<file path="config.mk">
export PLATFORM = asap7
export DESIGN_NAME = commit_return_queue_flat
export DESIGN_NICKNAME = d
export VERILOG_FILES = /design/src/rtl/commit_return_queue_if.sv /design/src/rtl/commit_return_queue.sv /design/src/flat_wrapper.sv
export SDC_FILE = /design/constraint.sdc
export NUM_CORES = 1
export LEC_CHECK = 0
export BUFFER_PORTS_ARGS = -buffer_cell BUFx2_ASAP7_75t_R
export CORE_ASPECT_RATIO = 1.4
export CORE_MARGIN = 0.75
export CORE_UTILIZATION = 50
export CORNER = WC
export CTS_BUF_LIST = BUFx4_ASAP7_75t_R BUFx8_ASAP7_75t_R
export DETAILED_ROUTE_END_ITERATION = 10
export PLACE_DENSITY = 0.77
export RECOVER_POWER = 100
export SETUP_SLACK_MARGIN = 5.0
export SYNTH_ARGS = -nofsm -noshare
export SYNTH_HDL_FRONTEND = slang
export SYNTH_SLANG_ARGS = --single-unit
</file>
<file path="constraint.sdc">
# times in ps, capacitances in fF
create_clock -name clk -period 2150 [get_ports clk]
set_input_delay 215 -clock clk [delete_from_list [all_inputs] [get_ports clk]]
set_output_delay 215 -clock clk [all_outputs]
set_load 0.5 [all_outputs]
</file>
<file path="src/rtl/commit_return_queue_if.sv">
// Rename/commit-side bundle of the commit return queue.
// Master drives allocations, commits and flushes; slave is the queue itself.
interface commit_return_queue_if #(
  parameter int NUM_D_REG = 32,
  parameter int NUM_S_REG = 8,
  parameter int DEPTH     = 16
);
  localparam int RW = $clog2(NUM_D_REG);
  localparam int SW = $clog2(NUM_S_REG);
  localparam int CW = $clog2(DEPTH + 1);

  logic                 alloc_valid;
  logic                 alloc_use_rw;
  logic                 alloc_use_rs;
  logic [RW-1:0]        alloc_old_rw;
  logic [RW-1:0]        alloc_new_rw;
  logic [SW-1:0]        alloc_old_rs;
  logic [SW-1:0]        alloc_new_rs;
  logic                 alloc_ready;
  logic                 commit_valid;
  logic                 flush;
  logic [NUM_D_REG-1:0] return_r_list;
  logic [NUM_S_REG-1:0] return_s_list;
  logic [CW-1:0]        count;
  logic                 empty;

  modport master (
    output alloc_valid, alloc_use_rw, alloc_use_rs, alloc_old_rw, alloc_new_rw,
           alloc_old_rs, alloc_new_rs, commit_valid, flush,
    input  alloc_ready, return_r_list, return_s_list, count, empty
  );

  modport slave (
    input  alloc_valid, alloc_use_rw, alloc_use_rs, alloc_old_rw, alloc_new_rw,
           alloc_old_rs, alloc_new_rs, commit_valid, flush,
    output alloc_ready, return_r_list, return_s_list, count, empty
  );
endinterface

</file>
<file path="src/rtl/commit_return_queue.sv">
// In-order queue of rename allocations; commit returns old mappings, flush returns new ones.
// Return masks are registered one-cycle pulses; alloc_ready drops when full, excess pushes are ignored.
module commit_return_queue #(
  parameter int NUM_D_REG = 32,
  parameter int NUM_S_REG = 8,
  parameter int DEPTH     = 16
) (
  input logic                   clk,
  input logic                   rst,
  commit_return_queue_if.slave  bus
);
  localparam int RW = $clog2(NUM_D_REG);
  localparam int SW = $clog2(NUM_S_REG);
  localparam int PW = $clog2(DEPTH);
  localparam int CW = $clog2(DEPTH + 1);

  logic          use_rw_q [DEPTH];
  logic          use_rs_q [DEPTH];
  logic [RW-1:0] old_rw_q [DEPTH];
  logic [RW-1:0] new_rw_q [DEPTH];
  logic [SW-1:0] old_rs_q [DEPTH];
  logic [SW-1:0] new_rs_q [DEPTH];

  logic [PW-1:0]        head;
  logic [PW-1:0]        tail;
  logic [CW-1:0]        count_q;
  logic [NUM_D_REG-1:0] ret_r_q;
  logic [NUM_S_REG-1:0] ret_s_q;

  logic                 push;
  logic                 pop;
  logic [PW-1:0]        slot_off [DEPTH];
  logic [NUM_D_REG-1:0] r_mask;
  logic [NUM_S_REG-1:0] s_mask;

  assign bus.alloc_ready   = (count_q != CW'(DEPTH));
  assign bus.empty         = (count_q == '0);
  assign bus.count         = count_q;
  assign bus.return_r_list = ret_r_q;
  assign bus.return_s_list = ret_s_q;

  assign push = bus.alloc_valid & bus.alloc_ready & ~bus.flush;
  assign pop  = bus.commit_valid & ~bus.empty;

  // Age of each slot relative to head; a slot is in flight when its age is below count.
  always_comb begin
    for (int i = 0; i < DEPTH; i++) begin
      slot_off[i] = PW'(i) - head;
    end
  end

  always_comb begin
    r_mask = '0;
    s_mask = '0;
    for (int i = 0; i < DEPTH; i++) begin
      if (pop && (PW'(i) == head)) begin
        if (use_rw_q[i]) r_mask[old_rw_q[i]] = 1'b1;
        if (use_rs_q[i]) s_mask[old_rs_q[i]] = 1'b1;
      end else if (bus.flush && (CW'(slot_off[i]) < count_q)) begin
        if (use_rw_q[i]) r_mask[new_rw_q[i]] = 1'b1;
        if (use_rs_q[i]) s_mask[new_rs_q[i]] = 1'b1;
      end
    end
  end

  always_ff @(posedge clk) begin
    if (push) begin
      use_rw_q[tail] <= bus.alloc_use_rw;
      use_rs_q[tail] <= bus.alloc_use_rs;
      old_rw_q[tail] <= bus.alloc_old_rw;
      new_rw_q[tail] <= bus.alloc_new_rw;
      old_rs_q[tail] <= bus.alloc_old_rs;
      new_rs_q[tail] <= bus.alloc_new_rs;
    end
  end

  always_ff @(posedge clk or posedge rst) begin
    if (rst) begin
      head    <= '0;
      tail    <= '0;
      count_q <= '0;
      ret_r_q <= '0;
      ret_s_q <= '0;
    end else begin
      ret_r_q <= r_mask;
      ret_s_q <= s_mask;
      if (bus.flush) begin
        head    <= '0;
        tail    <= '0;
        count_q <= '0;
      end else begin
        if (push) tail <= tail + PW'(1);
        if (pop)  head <= head + PW'(1);
        count_q <= count_q + CW'(push) - CW'(pop);
      end
    end
  end
endmodule
</file>
<file path="src/flat_wrapper.sv">
// flat-port wrapper written by rule: the top's interface ports become plain ports
module commit_return_queue_flat 
#(
  parameter int NUM_D_REG = 32,
  parameter int NUM_S_REG = 8,
  parameter int DEPTH     = 16
)
  (clk, rst, bus_alloc_valid, bus_alloc_use_rw, bus_alloc_use_rs, bus_alloc_old_rw, bus_alloc_new_rw, bus_alloc_old_rs, bus_alloc_new_rs, bus_commit_valid, bus_flush, bus_alloc_ready, bus_return_r_list, bus_return_s_list, bus_count, bus_empty);
  commit_return_queue_if #(.NUM_D_REG(NUM_D_REG), .NUM_S_REG(NUM_S_REG), .DEPTH(DEPTH)) bus_i ();
  input logic clk;
  input logic rst;
  input wire logic [$bits(bus_i.alloc_valid)-1:0] bus_alloc_valid;
  input wire logic [$bits(bus_i.alloc_use_rw)-1:0] bus_alloc_use_rw;
  input wire logic [$bits(bus_i.alloc_use_rs)-1:0] bus_alloc_use_rs;
  input wire logic [$bits(bus_i.alloc_old_rw)-1:0] bus_alloc_old_rw;
  input wire logic [$bits(bus_i.alloc_new_rw)-1:0] bus_alloc_new_rw;
  input wire logic [$bits(bus_i.alloc_old_rs)-1:0] bus_alloc_old_rs;
  input wire logic [$bits(bus_i.alloc_new_rs)-1:0] bus_alloc_new_rs;
  input wire logic [$bits(bus_i.commit_valid)-1:0] bus_commit_valid;
  input wire logic [$bits(bus_i.flush)-1:0] bus_flush;
  output wire logic [$bits(bus_i.alloc_ready)-1:0] bus_alloc_ready;
  output wire logic [$bits(bus_i.return_r_list)-1:0] bus_return_r_list;
  output wire logic [$bits(bus_i.return_s_list)-1:0] bus_return_s_list;
  output wire logic [$bits(bus_i.count)-1:0] bus_count;
  output wire logic [$bits(bus_i.empty)-1:0] bus_empty;
  assign bus_i.alloc_valid = bus_alloc_valid;
  assign bus_i.alloc_use_rw = bus_alloc_use_rw;
  assign bus_i.alloc_use_rs = bus_alloc_use_rs;
  assign bus_i.alloc_old_rw = bus_alloc_old_rw;
  assign bus_i.alloc_new_rw = bus_alloc_new_rw;
  assign bus_i.alloc_old_rs = bus_alloc_old_rs;
  assign bus_i.alloc_new_rs = bus_alloc_new_rs;
  assign bus_i.commit_valid = bus_commit_valid;
  assign bus_i.flush = bus_flush;
  assign bus_alloc_ready = bus_i.alloc_ready;
  assign bus_return_r_list = bus_i.return_r_list;
  assign bus_return_s_list = bus_i.return_s_list;
  assign bus_count = bus_i.count;
  assign bus_empty = bus_i.empty;
  commit_return_queue #(.NUM_D_REG(NUM_D_REG), .NUM_S_REG(NUM_S_REG), .DEPTH(DEPTH)) u_core (.clk(clk), .rst(rst), .bus(bus_i));
endmodule
</file>
==> results of run 1 <==
## worst max-delay path: stages (launching register included)
cell and delay [ps]:
DFFASRHQNx1 84, BUFx2 86, INVx1 77, OR3x1 159, INVx1 214, NOR2x1 249, BUFx2 229, AND3x1 188
NOR3x1 69, AO32x1 73, AO32x1 52, OR4x1 54, OR4x1 54
## placed cells by master (no fill, tap or decap), types with 50 or more instances in the layout
cell / synthesis / final
AND3x1: 450 / 450
AO21x1: 424 / 424
NOR2x1: 396 / 397
INVx1: 326 / 327
DFFHQNx1: 288 / 288
AND4x1: 230 / 230
AND2x2: 192 / 192
OR4x1: 169 / 169
AO32x1: 130 / 130
AND5x1: 127 / 127
OR3x1: 123 / 124
BUFx2: 274 / 108
OR5x1: 95 / 95
NAND2x1: 82 / 82
OA21x2: 82 / 82
AO22x1: 78 / 78
AO221x1: 55 / 54
DFFASRHQNx1: 53 / 53
TIEHIx1: 1 / 53
BUFx8: 0 / 50
## stage by stage
step / hold WS, ps / util [%] / setup WS [ps]
floorplan: 104 / - / 1372
detailed placement: 106 / 50.0 / 1003
global route: 110 / 51.3 / 523
CTS: 108 / 51.3 / 997
finish: 108 / 51.3 / 503
global placement: 107 / 50.0 / 1007
## where the power goes
part | switching, mW | total, mW | internal, mW
combinational | 0.164 | 0.266 | 0.0977
clock | 0.0585 | 0.128 | 0.0693
sequential | 0.0450 | 0.231 | 0.185
total | 0.267 | 0.625 | 0.352
## final timing paths
| check | slack (ps) | from | endpoint |
|---|---|---|---|
| worst max-delay path | 503 | u_core.bus.count[4]$_DFF_PP0_ | u_core.bus.return_r_list[7]$_DFF_PP0_ |
| min in group asynchronous | 201 | rst | u_core.bus.return_r_list[11]$_DFF_PP0_ |
| worst max register to register | 503 | u_core.bus.count[4]$_DFF_PP0_ | u_core.bus.return_r_list[7]$_DFF_PP0_ |
| max in group asynchronous | 1677 | rst | u_core.head[3]$_DFFE_PP0P_ |
| worst min register to register | 108 | u_core.use_rw_q[8]$_DFFE_PP_ | u_core.use_rw_q[8]$_DFFE_PP_ |
| worst min-delay path | 108 | u_core.use_rw_q[8]$_DFFE_PP_ | u_core.use_rw_q[8]$_DFFE_PP_ |
## layout make-up
type	count	area, um^2
Fill cell	4591	418
Multi-Input combinational cell	2901	293
Sequential cell	341	104
Inverter	329	14.4
Clock buffer	58	9.56
Timing Repair Buffer	111	8.14
Tap cell	256	7.46
Tie cell	53	2.32
Clock inverter	18	1.41
## routing by layer
metal | global-route usage [%] | vias to the layer above | part of all wire, % | routed length, um
M7 | 2.86 | - | 1.7 | 296
M6 | 0.201 | 85 | 0.61 | 105
M5 | 15.7 | 200 | 13 | 2290
M4 | 6.00 | 1675 | 15 | 2620
M3 | 42.4 | 5637 | 47 | 8080
M2 | 34.9 | 21808 | 23 | 3950
M1 | - | 14479 | - | -
## cell families (layout without fill, tap and decap cells)
kind of cell               after synthesis  after routing  share of synthesized area [%]
DFF                                    341            341                           24.0
xor gates and xnor gates                21             21                          0.777
and+or+nand+nor                       1931           1931                           42.4
other                                    1             53                         0.0101
adders and majority gates                3              3                          0.108
AOI/OAI and AO/OA                      946            946                           24.2
buffers and inverters                  619            516                           8.40
## flip-flops by register name, indices dropped and copies added, names as in the netlist
signal / cells
u_core.head: 4
u_core.old_rs_q: 48
u_core.use_rw_q: 16
u_core.new_rw_q: 80
u_core.tail: 4
u_core.bus.count: 5
u_core.bus.return_r_list: 32
u_core.new_rs_q: 48
u_core.use_rs_q: 16
u_core.bus.return_s_list: 8
u_core.old_rw_q: 80
==> reports/summary.txt, run 1 <==
status = finished with violations
# IOs = 70
crit path DAT = 1770 ps
GPL Wtd Cong = 0.890
post-CTS setup buffer count = 0
clock tree buffer depth = 3
Worst-Skew Late Latency = 134 ps
Synth area leaders = DFFHQNx1 19%, AND3x1 9.1%, AO21x1 8.6%, NOR2x1 8.0%, AND4x1 5.4%
first-pass GRT wire length = 23400 um
maximum vdd drop = 664 uV
Worst EP required = 2273 ps
Die Span Y = 36.3 um
top-count cell post-synth = AND3x1
static leakage = 5690 nW
Remaining Overflow, GRT = 0
Slew Limit Headroom = -33.3%
Cell Area, Synth = 433 um^2
Top FF cell, synth = DFFHQNx1
placed cells = 3991
max frequency = 607 MHz
Finished Cell Area = 440 um^2
final setup skew = 11.8 ps
DRC = 0
FF+latch count, synth = 341
FFs w/ async S/R, synth = 15.5%
number of global-route vias before repair = 36012
Mapped Cells = 3862
hold path cells = 2
share of layout cells above drive strength 1 = 15.8%
Avg WL per Cell = 4.26 um
PnR Total Power = 0.625 mW
largest net degree at the start of global routing = 68
CTS hold repair buffers = 0
vias per cell = 10.8
synth unique cells = 51
antenna cells = 0
cts bufs inserted = 42
Hold Path Class = reg -> reg
CTS root buf = BUFx8
crit share post-route = 76.6%
largest area contributor in the netlist = DFFHQNx1
H-tree depth = 2
DRT antenna net count = 0
# clock sinks = 341
CP Max Fanout = 67
vias = 43884
# port buffers = 69
core area = 858 um^2
Layout area overhead = 1.58%
Pwr Density = 1420 nW/um^2
Initial Util = 50.5%
Hold Fails Final Rpt = 0
Clock transition at path regs = 22 ps
CTS tree = built
Period minus WS final = 1647 ps
WL final = 17300 um
critical path type = reg -> reg
Layout Cells excl Fill = 4067
Final #Nets = 3803
Syn. warnings = 1
post-synthesis sequential area ratio = 24.0%
average instance area after synthesis = 0.112 um^2
Pre-Repair DR Iteration Count = 5
Initial DRC Count = 2083
CP startpoint kind = flop
synth cell count leaders = 450 x AND3x1, 424 x AO21x1, 396 x NOR2x1
top-area cell type share of the netlist area = 19.4%
die span in x = 26.4 um
R2R depth = 12
placed wire-length estimate = 13600 um
Post-CTS Resized = 0
Die Area = 958 um^2
RSZ-0062 raised after global routing = no
critical path capture point type = flop
placed inst area = 429 um^2
Fin Setup TNS = 0 ps
Site Rows = 128
failing checks = max-slew violations
fin. max-slew vios = 153
total track usage = 20.5%
Setup-failing EPs final = 0
worst slew pin tran = 427 ps
MaxCap Viol Count = 0
(Power assumes the default switching activity.)
==> run 2: changes to the inputs <==
Clock period 2150 ps to 1730 ps, I/O delays scaled along.
==> run 2 against run 1 <==
  * The run still ends with max-slew violations unresolved
  * Register-to-register slack worse by 130 ps
  * Count of clock-buffer cells in the layout increased by 3
  * First-iteration DRC count decreased by 5.0%
  * Global-route usage up 0.23 points
  * Via count shrank 0.60%
  * Combinational power grew 24%
  * Sequential cell count did not move
  * Maximum frequency grew 21%
  * Critical path type unchanged
  * Critical endpoint unchanged
  * Largest power group unchanged
==> reports/summary.txt, run 2 (same netlist as run 1, synthesis figures left out) <==
status = finished with violations (unchanged)
failing checks = max-slew violations (unchanged)
MaxCap Viol Count = 0 (unchanged)
Final #Nets = 3803 (unchanged)
Pwr Density = 1760 nW/um^2 (was 1420 nW/um^2)
CP startpoint kind = flop (unchanged)
cts bufs inserted = 42 (unchanged)
Die Area = 958 um^2 (unchanged)
Site Rows = 128 (unchanged)
critical path startpoint = u_core.bus.count[4]$_DFF_PP0_ (unchanged)
Setup-failing EPs final = 0 (unchanged)
antenna cells = 0 (unchanged)
Fin Setup TNS = 0 ps (unchanged)
share of layout cells above drive strength 1 = 15.8% (unchanged)
RSZ-0062 raised after global routing = no (unchanged)
vias = 43621 (was 43884)
static leakage = 5690 nW (about the same)
clock tree buffer depth = 3 (unchanged)
WL final = 17400 um (was 17300 um)
worst slew pin tran = 540 ps (was 427 ps)
Post-CTS Resized = 0 (unchanged)
placed wire-length estimate = 13700 um (was 13600 um)
commonest cells after routing, fill and taps aside = 450 x AND3x1, 424 x AO21x1, 396 x NOR2x1 (was 450 x AND3x1, 424 x AO21x1, 397 x NOR2x1)
Hold Path Class = reg -> reg (unchanged)
GPL Wtd Cong = 0.873 (was 0.890)
DRC = 0 (unchanged)
CTS tree = built (unchanged)
critical path capture point type = flop (unchanged)
# clock sinks = 341 (unchanged)
post-CTS setup buffer count = 0 (unchanged)
Remaining Overflow, GRT = 0 (unchanged)
crit share post-route = 78.4% (was 76.6%)
DRT antenna net count = 0 (unchanged)
vias per cell = 10.7 (was 10.8)
# IOs = 70 (unchanged)
total track usage = 20.8% (was 20.5%)
filler cell count = 4673 (was 4591)
Die Span Y = 36.3 um (unchanged)
die span in x = 26.4 um (unchanged)
CTS root buf = BUFx8 (unchanged)
max frequency = 737 MHz (was 607 MHz)
Initial DRC Count = 1978 (was 2083)
CP Max Fanout = 93 (was 67)
Pre-Repair DR Iteration Count = 7 (was 5)
placed inst area = 429 um^2 (about the same)
Slew Limit Headroom = -68.7% (was -33.3%)
Worst-Skew Late Latency = 137 ps (was 134 ps)
Layout area overhead = 1.57% (was 1.58%)
largest net degree at the start of global routing = 94 (was 68)
crit path DAT = 1481 ps (was 1770 ps)
core area = 858 um^2 (unchanged)
first-pass GRT wire length = 23700 um (was 23400 um)
Min-Delay Startpoint = u_core.use_rw_q[3]$_DFFE_PP_ (was u_core.use_rw_q[8]$_DFFE_PP_)
Initial Util = 50.5% (unchanged)
critical path type = reg -> reg (unchanged)
biggest regs = u_core.new_rw_q: 80 flops, u_core.old_rw_q: 80 flops (unchanged)
most common cell after layout, fill and taps aside = AND3x1 (unchanged)
H-tree depth = 2 (unchanged)
Worst EP required = 1855 ps (was 2273 ps)
Avg WL per Cell = 4.28 um (was 4.26 um)
Hold Fails Final Rpt = 0 (unchanged)
Period minus WS final = 1357 ps (was 1647 ps)
Finished Cell Area = 440 um^2 (about the same)
maximum vdd drop = 751 uV (was 664 uV)
CTS hold repair buffers = 0 (unchanged)
number of global-route vias before repair = 36554 (was 36012)
RR Startpoint = u_core.bus.count[4]$_DFF_PP0_ (unchanged)
fin. max-slew vios = 93 (was 153)
# port buffers = 69 (unchanged)
Clock transition at path regs = 23 ps (was 22 ps)
final setup skew = 15.0 ps (was 11.8 ps)
-- run 2: cell count changes in the layout (fill, tap and decap cells not counted), sizes merged --
cell  change
INV       -3
BUF       +3
-- run 2: final timing paths --
path	to	slack, ps	cells after the start
min in group asynchronous	u_core.bus.return_r_list[23]$_DFF_PP0_	190	2
setup / recovery	u_core.bus.return_r_list[7]$_DFF_PP0_	373	12
hold / removal	u_core.use_rw_q[3]$_DFFE_PP_	108	2
hold reg to reg	u_core.use_rw_q[3]$_DFFE_PP_	108	2
setup reg to reg	u_core.bus.return_r_list[7]$_DFF_PP0_	373	12
max in group asynchronous	u_core.head[2]$_DFFE_PP0P_	1268	3
-- run 2: worst max-delay path, cell delays in order (launching register included) --
cell and delay [ps]:
DFFASRHQNx1 84, BUFx2 88, INVx1 76, OR3x1 157, INVx1 221, NOR2x2 53, BUFx5 126, AND3x1 165
NOR3x1 71, AO32x1 74, AO32x1 52, OR4x1 61, OR4x1 57
-- run 2: cell type report --
| cell class | instances | area, um^2 | share of cell area (%) |
|---|---|---|---|
| sequential | 341 | 104 | 23.7 |
| multi-input combinational | 2901 | 293 | 66.5 |
| timing repair buffer | 111 | 8.15 | 1.85 |
| clock inverter | 15 | 1.06 | 0.242 |
| tie | 53 | 2.32 | 0.527 |
| inverter | 329 | 14.4 | 3.28 |
| clock buffer | 61 | 9.80 | 2.23 |
| tap | 256 | 7.46 | 1.70 |
-- run 2: metal layers --
metal	track usage [%]	vias to the layer above	routed length, um
M1	-	14479	-
M2	35.1	21720	3930
M3	42.1	5445	8010
M4	6.50	1688	2630
M5	17.6	213	2520
M6	0.130	76	116
M7	1.58	-	182
-- run 2: power by group --
| part | internal (mW) | total [mW] | switching, mW | leakage (nW) |
|---|---|---|---|---|
| sequential | 0.230 | 0.287 | 0.0564 | 1050 |
| combinational | 0.122 | 0.330 | 0.204 | 4440 |
| clock | 0.0868 | 0.159 | 0.0719 | 197 |
| total | 0.438 | 0.776 | 0.332 | 5690 |
-- run 2: through the flow --
step / hold WS (ps) / cells / utilization (%) / setup slack, ps / total power [mW]
after floorplan: 104 / 3914 / - / 994 / 0.553
after global placement: 107 / 3991 / 50.0 / 698 / 0.603
after detailed placement: 108 / 3991 / 50.0 / 685 / 0.605
after CTS: 80.7 / 4067 / 51.3 / 677 / 0.758
after global routing: 114 / 4067 / 51.3 / 399 / 0.785
final: 108 / 4067 / 51.3 / 373 / 0.776
==> run 3: changes to the inputs <==
Settings changed: PLACE_DENSITY 0.77 to 0.8.
Clock period 1730 ps to 1190 ps, I/O delays scaled along.
==> run 3 against run 2 <==
  * The flow still finishes with violations (max-slew violations)
  * Die area is the same
  * Sequential share of layout area barely moved
  * Power increased by 46%
  * Core utilization about the same
  * Non-clock buffer count up 2
  * Final area hardly changed
  * Register-to-register slack worse by 270 ps
  * Clock skew shrank 4.7 ps
  * Clock power grew 45%
  * Highest routed layer unchanged
  * Combinational power rose by 46%
==> reports/summary.txt, run 3 (same netlist as run 1, synthesis figures left out) <==
Clock transition at path regs = 24 ps (was 23 ps)
PnR Total Power = 1.13 mW (was 0.776 mW)
CTS tree = built (unchanged)
final setup skew = 10.3 ps (was 15.0 ps)
# IOs = 70 (unchanged)
share of layout cells above drive strength 1 = 15.9% (was 15.8%)
DRT antenna net count = 0 (unchanged)
Worst EP required = 1312 ps (was 1855 ps)
# clock sinks = 341 (unchanged)
vias = 43930 (was 43621)
core area = 858 um^2 (unchanged)
cts bufs inserted = 41 (was 42)
MaxCap Viol Count = 0 (unchanged)
Slew Limit Headroom = -41.4% (was -68.7%)
vias per cell = 10.8 (was 10.7)
GPL Wtd Cong = 0.867 (was 0.873)
Pwr Density = 2570 nW/um^2 (was 1760 nW/um^2)
Setup-failing EPs final = 0 (unchanged)
Hold Path Class = in -> reg (was reg -> reg)
filler cell count = 4628 (was 4673)
cells along the critical path = NAND2x1 > OR3x1 > INVx4 > NOR2x2 > BUFx6f > AND3x1 > NOR3x1 > AO32x1 > AO32x1 > OR4x1 > OR4x1 (was BUFx2 > INVx1 > OR3x1 > INVx1 > NOR2x2 > BUFx5 > AND3x1 > NOR3x1 > AO32x1 > AO32x1 > OR4x1 > OR4x1)
antenna cells = 0 (unchanged)
Initial DRC Count = 2047 (was 1978)
first-pass GRT wire length = 23200 um (was 23700 um)
Multi-input gate area = 293 um^2 (unchanged)
slowest stage cell on the critical path = OR3x1 (was INVx1)
CP Max Fanout = 74 (was 93)
Hold Fails Final Rpt = 0 (unchanged)
total track usage = 20.3% (was 20.8%)
largest net degree at the start of global routing = 75 (was 94)
placed wire-length estimate = 13400 um (was 13700 um)
biggest regs = u_core.new_rw_q: 80 flops, u_core.old_rw_q: 80 flops (unchanged)
Worst-Skew Late Latency = 132 ps (was 137 ps)
most common cell after layout, fill and taps aside = AND3x1 (unchanged)
Worst Hold Slack = 66.1 ps (was 108 ps)
H-tree depth = 2 (unchanged)
CP startpoint kind = flop (unchanged)
commonest cells after routing, fill and taps aside = 450 x AND3x1, 424 x AO21x1, 396 x NOR2x1 (unchanged)
Die Area = 958 um^2 (unchanged)
CTS hold repair buffers = 0 (unchanged)
worst slew pin tran = 453 ps (was 540 ps)
clock tree buffer depth = 3 (unchanged)
crit share post-route = 91.3% (was 78.4%)
number of global-route vias before repair = 36150 (was 36554)
register area = 104 um^2 (unchanged)
Final #Nets = 3804 (was 3803)
# port buffers = 69 (unchanged)
max frequency = 920 MHz (was 737 MHz)
post-CTS setup buffer count = 0 (unchanged)
placed cells = 3993 (was 3991)
WL final = 17200 um (was 17400 um)
Die Span Y = 36.3 um (unchanged)
status = finished with violations (unchanged)
fin. max-slew vios = 74 (was 93)
Post-CTS Resized = 0 (unchanged)
CTS root buf = BUFx8 (unchanged)
Period minus WS final = 1087 ps (was 1357 ps)
Avg WL per Cell = 4.22 um (was 4.28 um)
RSZ-0062 raised after global routing = no (unchanged)
Pre-Repair DR Iteration Count = 8 (was 7)
DRC = 0 (unchanged)
critical path type = reg -> reg (unchanged)
Remaining Overflow, GRT = 0 (unchanged)
failing checks = max-slew violations (unchanged)
critical path capture point type = flop (unchanged)
Initial Util = 50.5% (unchanged)
Layout area overhead = 1.66% (was 1.57%)
maximum vdd drop = 955 uV (was 751 uV)
CP peak stage delay = 169 ps (was 221 ps)
static leakage = 5700 nW (was 5690 nW)
Layout Cells excl Fill = 4067 (unchanged)
crit path DAT = 1209 ps (was 1481 ps)
Site Rows = 128 (unchanged)
Fin Setup TNS = 0 ps (unchanged)
die span in x = 26.4 um (unchanged)
-- run 3: cell count changes in the layout (fill, tap and decap cells not counted), sizes merged --
cell / change
BUF: +2
INV: -2
-- run 3: per-stage QoR --
stage	util [%]	setup slack [ps]	area, um^2
floorplan	-	458	435
CTS	51.3	250	441
detailed placement	50.0	254	430
global placement	50.0	263	430
global route	51.3	105	440
finish	51.3	103	440
-- run 3: worst paths after layout --
check	from	to	slack (ps)	cells past startpoint
hold / removal	bus_alloc_new_rs[0]	u_core.new_rs_q[11][0]$_DFFE_PP_	66	2
hold reg to reg	u_core.use_rw_q[3]$_DFFE_PP_	u_core.use_rw_q[3]$_DFFE_PP_	110	2
setup reg to reg	u_core.bus.count[0]$_DFF_PP0_	u_core.bus.return_r_list[7]$_DFF_PP0_	103	11
setup / recovery	u_core.bus.count[0]$_DFF_PP0_	u_core.bus.return_r_list[7]$_DFF_PP0_	103	11
max in group asynchronous	rst	u_core.bus.return_r_list[11]$_DFF_PP0_	833	3
min in group asynchronous	rst	u_core.bus.return_r_list[25]$_DFF_PP0_	107	2
-- run 3: worst max-delay path, delay by kind of cell, from the launching register on --
family | cells | cell delay [ps]
AND/OR/NAND/NOR | 7 | 591
buffers and inverters | 2 | 194
flip-flops | 1 | 159
AO/OA/AOI/OAI | 2 | 105
-- run 3: final cells by class --
cell class,instances,share of cell area [%]
Clock buffer,61,2.27
Clock inverter,13,0.215
Inverter,329,3.28
Multi-Input combinational cell,2901,66.5
Sequential cell,341,23.6
Tap cell,256,1.70
Tie cell,53,0.526
Timing Repair Buffer,113,1.91
-- run 3: where the power goes --
| part | switching (mW) | leakage (nW) | internal (mW) | total (mW) |
|---|---|---|---|---|
| combinational | 0.300 | 4450 | 0.178 | 0.482 |
| clock | 0.102 | 200 | 0.129 | 0.231 |
| sequential | 0.0814 | 1050 | 0.334 | 0.416 |
-- run 3: metal layers --
layer	vias up	track usage [%]	routed length [um]
M6	78	0.162	135
M3	5758	41.6	7920
M7	-	1.12	149
M4	1786	6.30	2730
M5	220	16.8	2430
M1	14481	-	-
M2	21607	34.7	3800
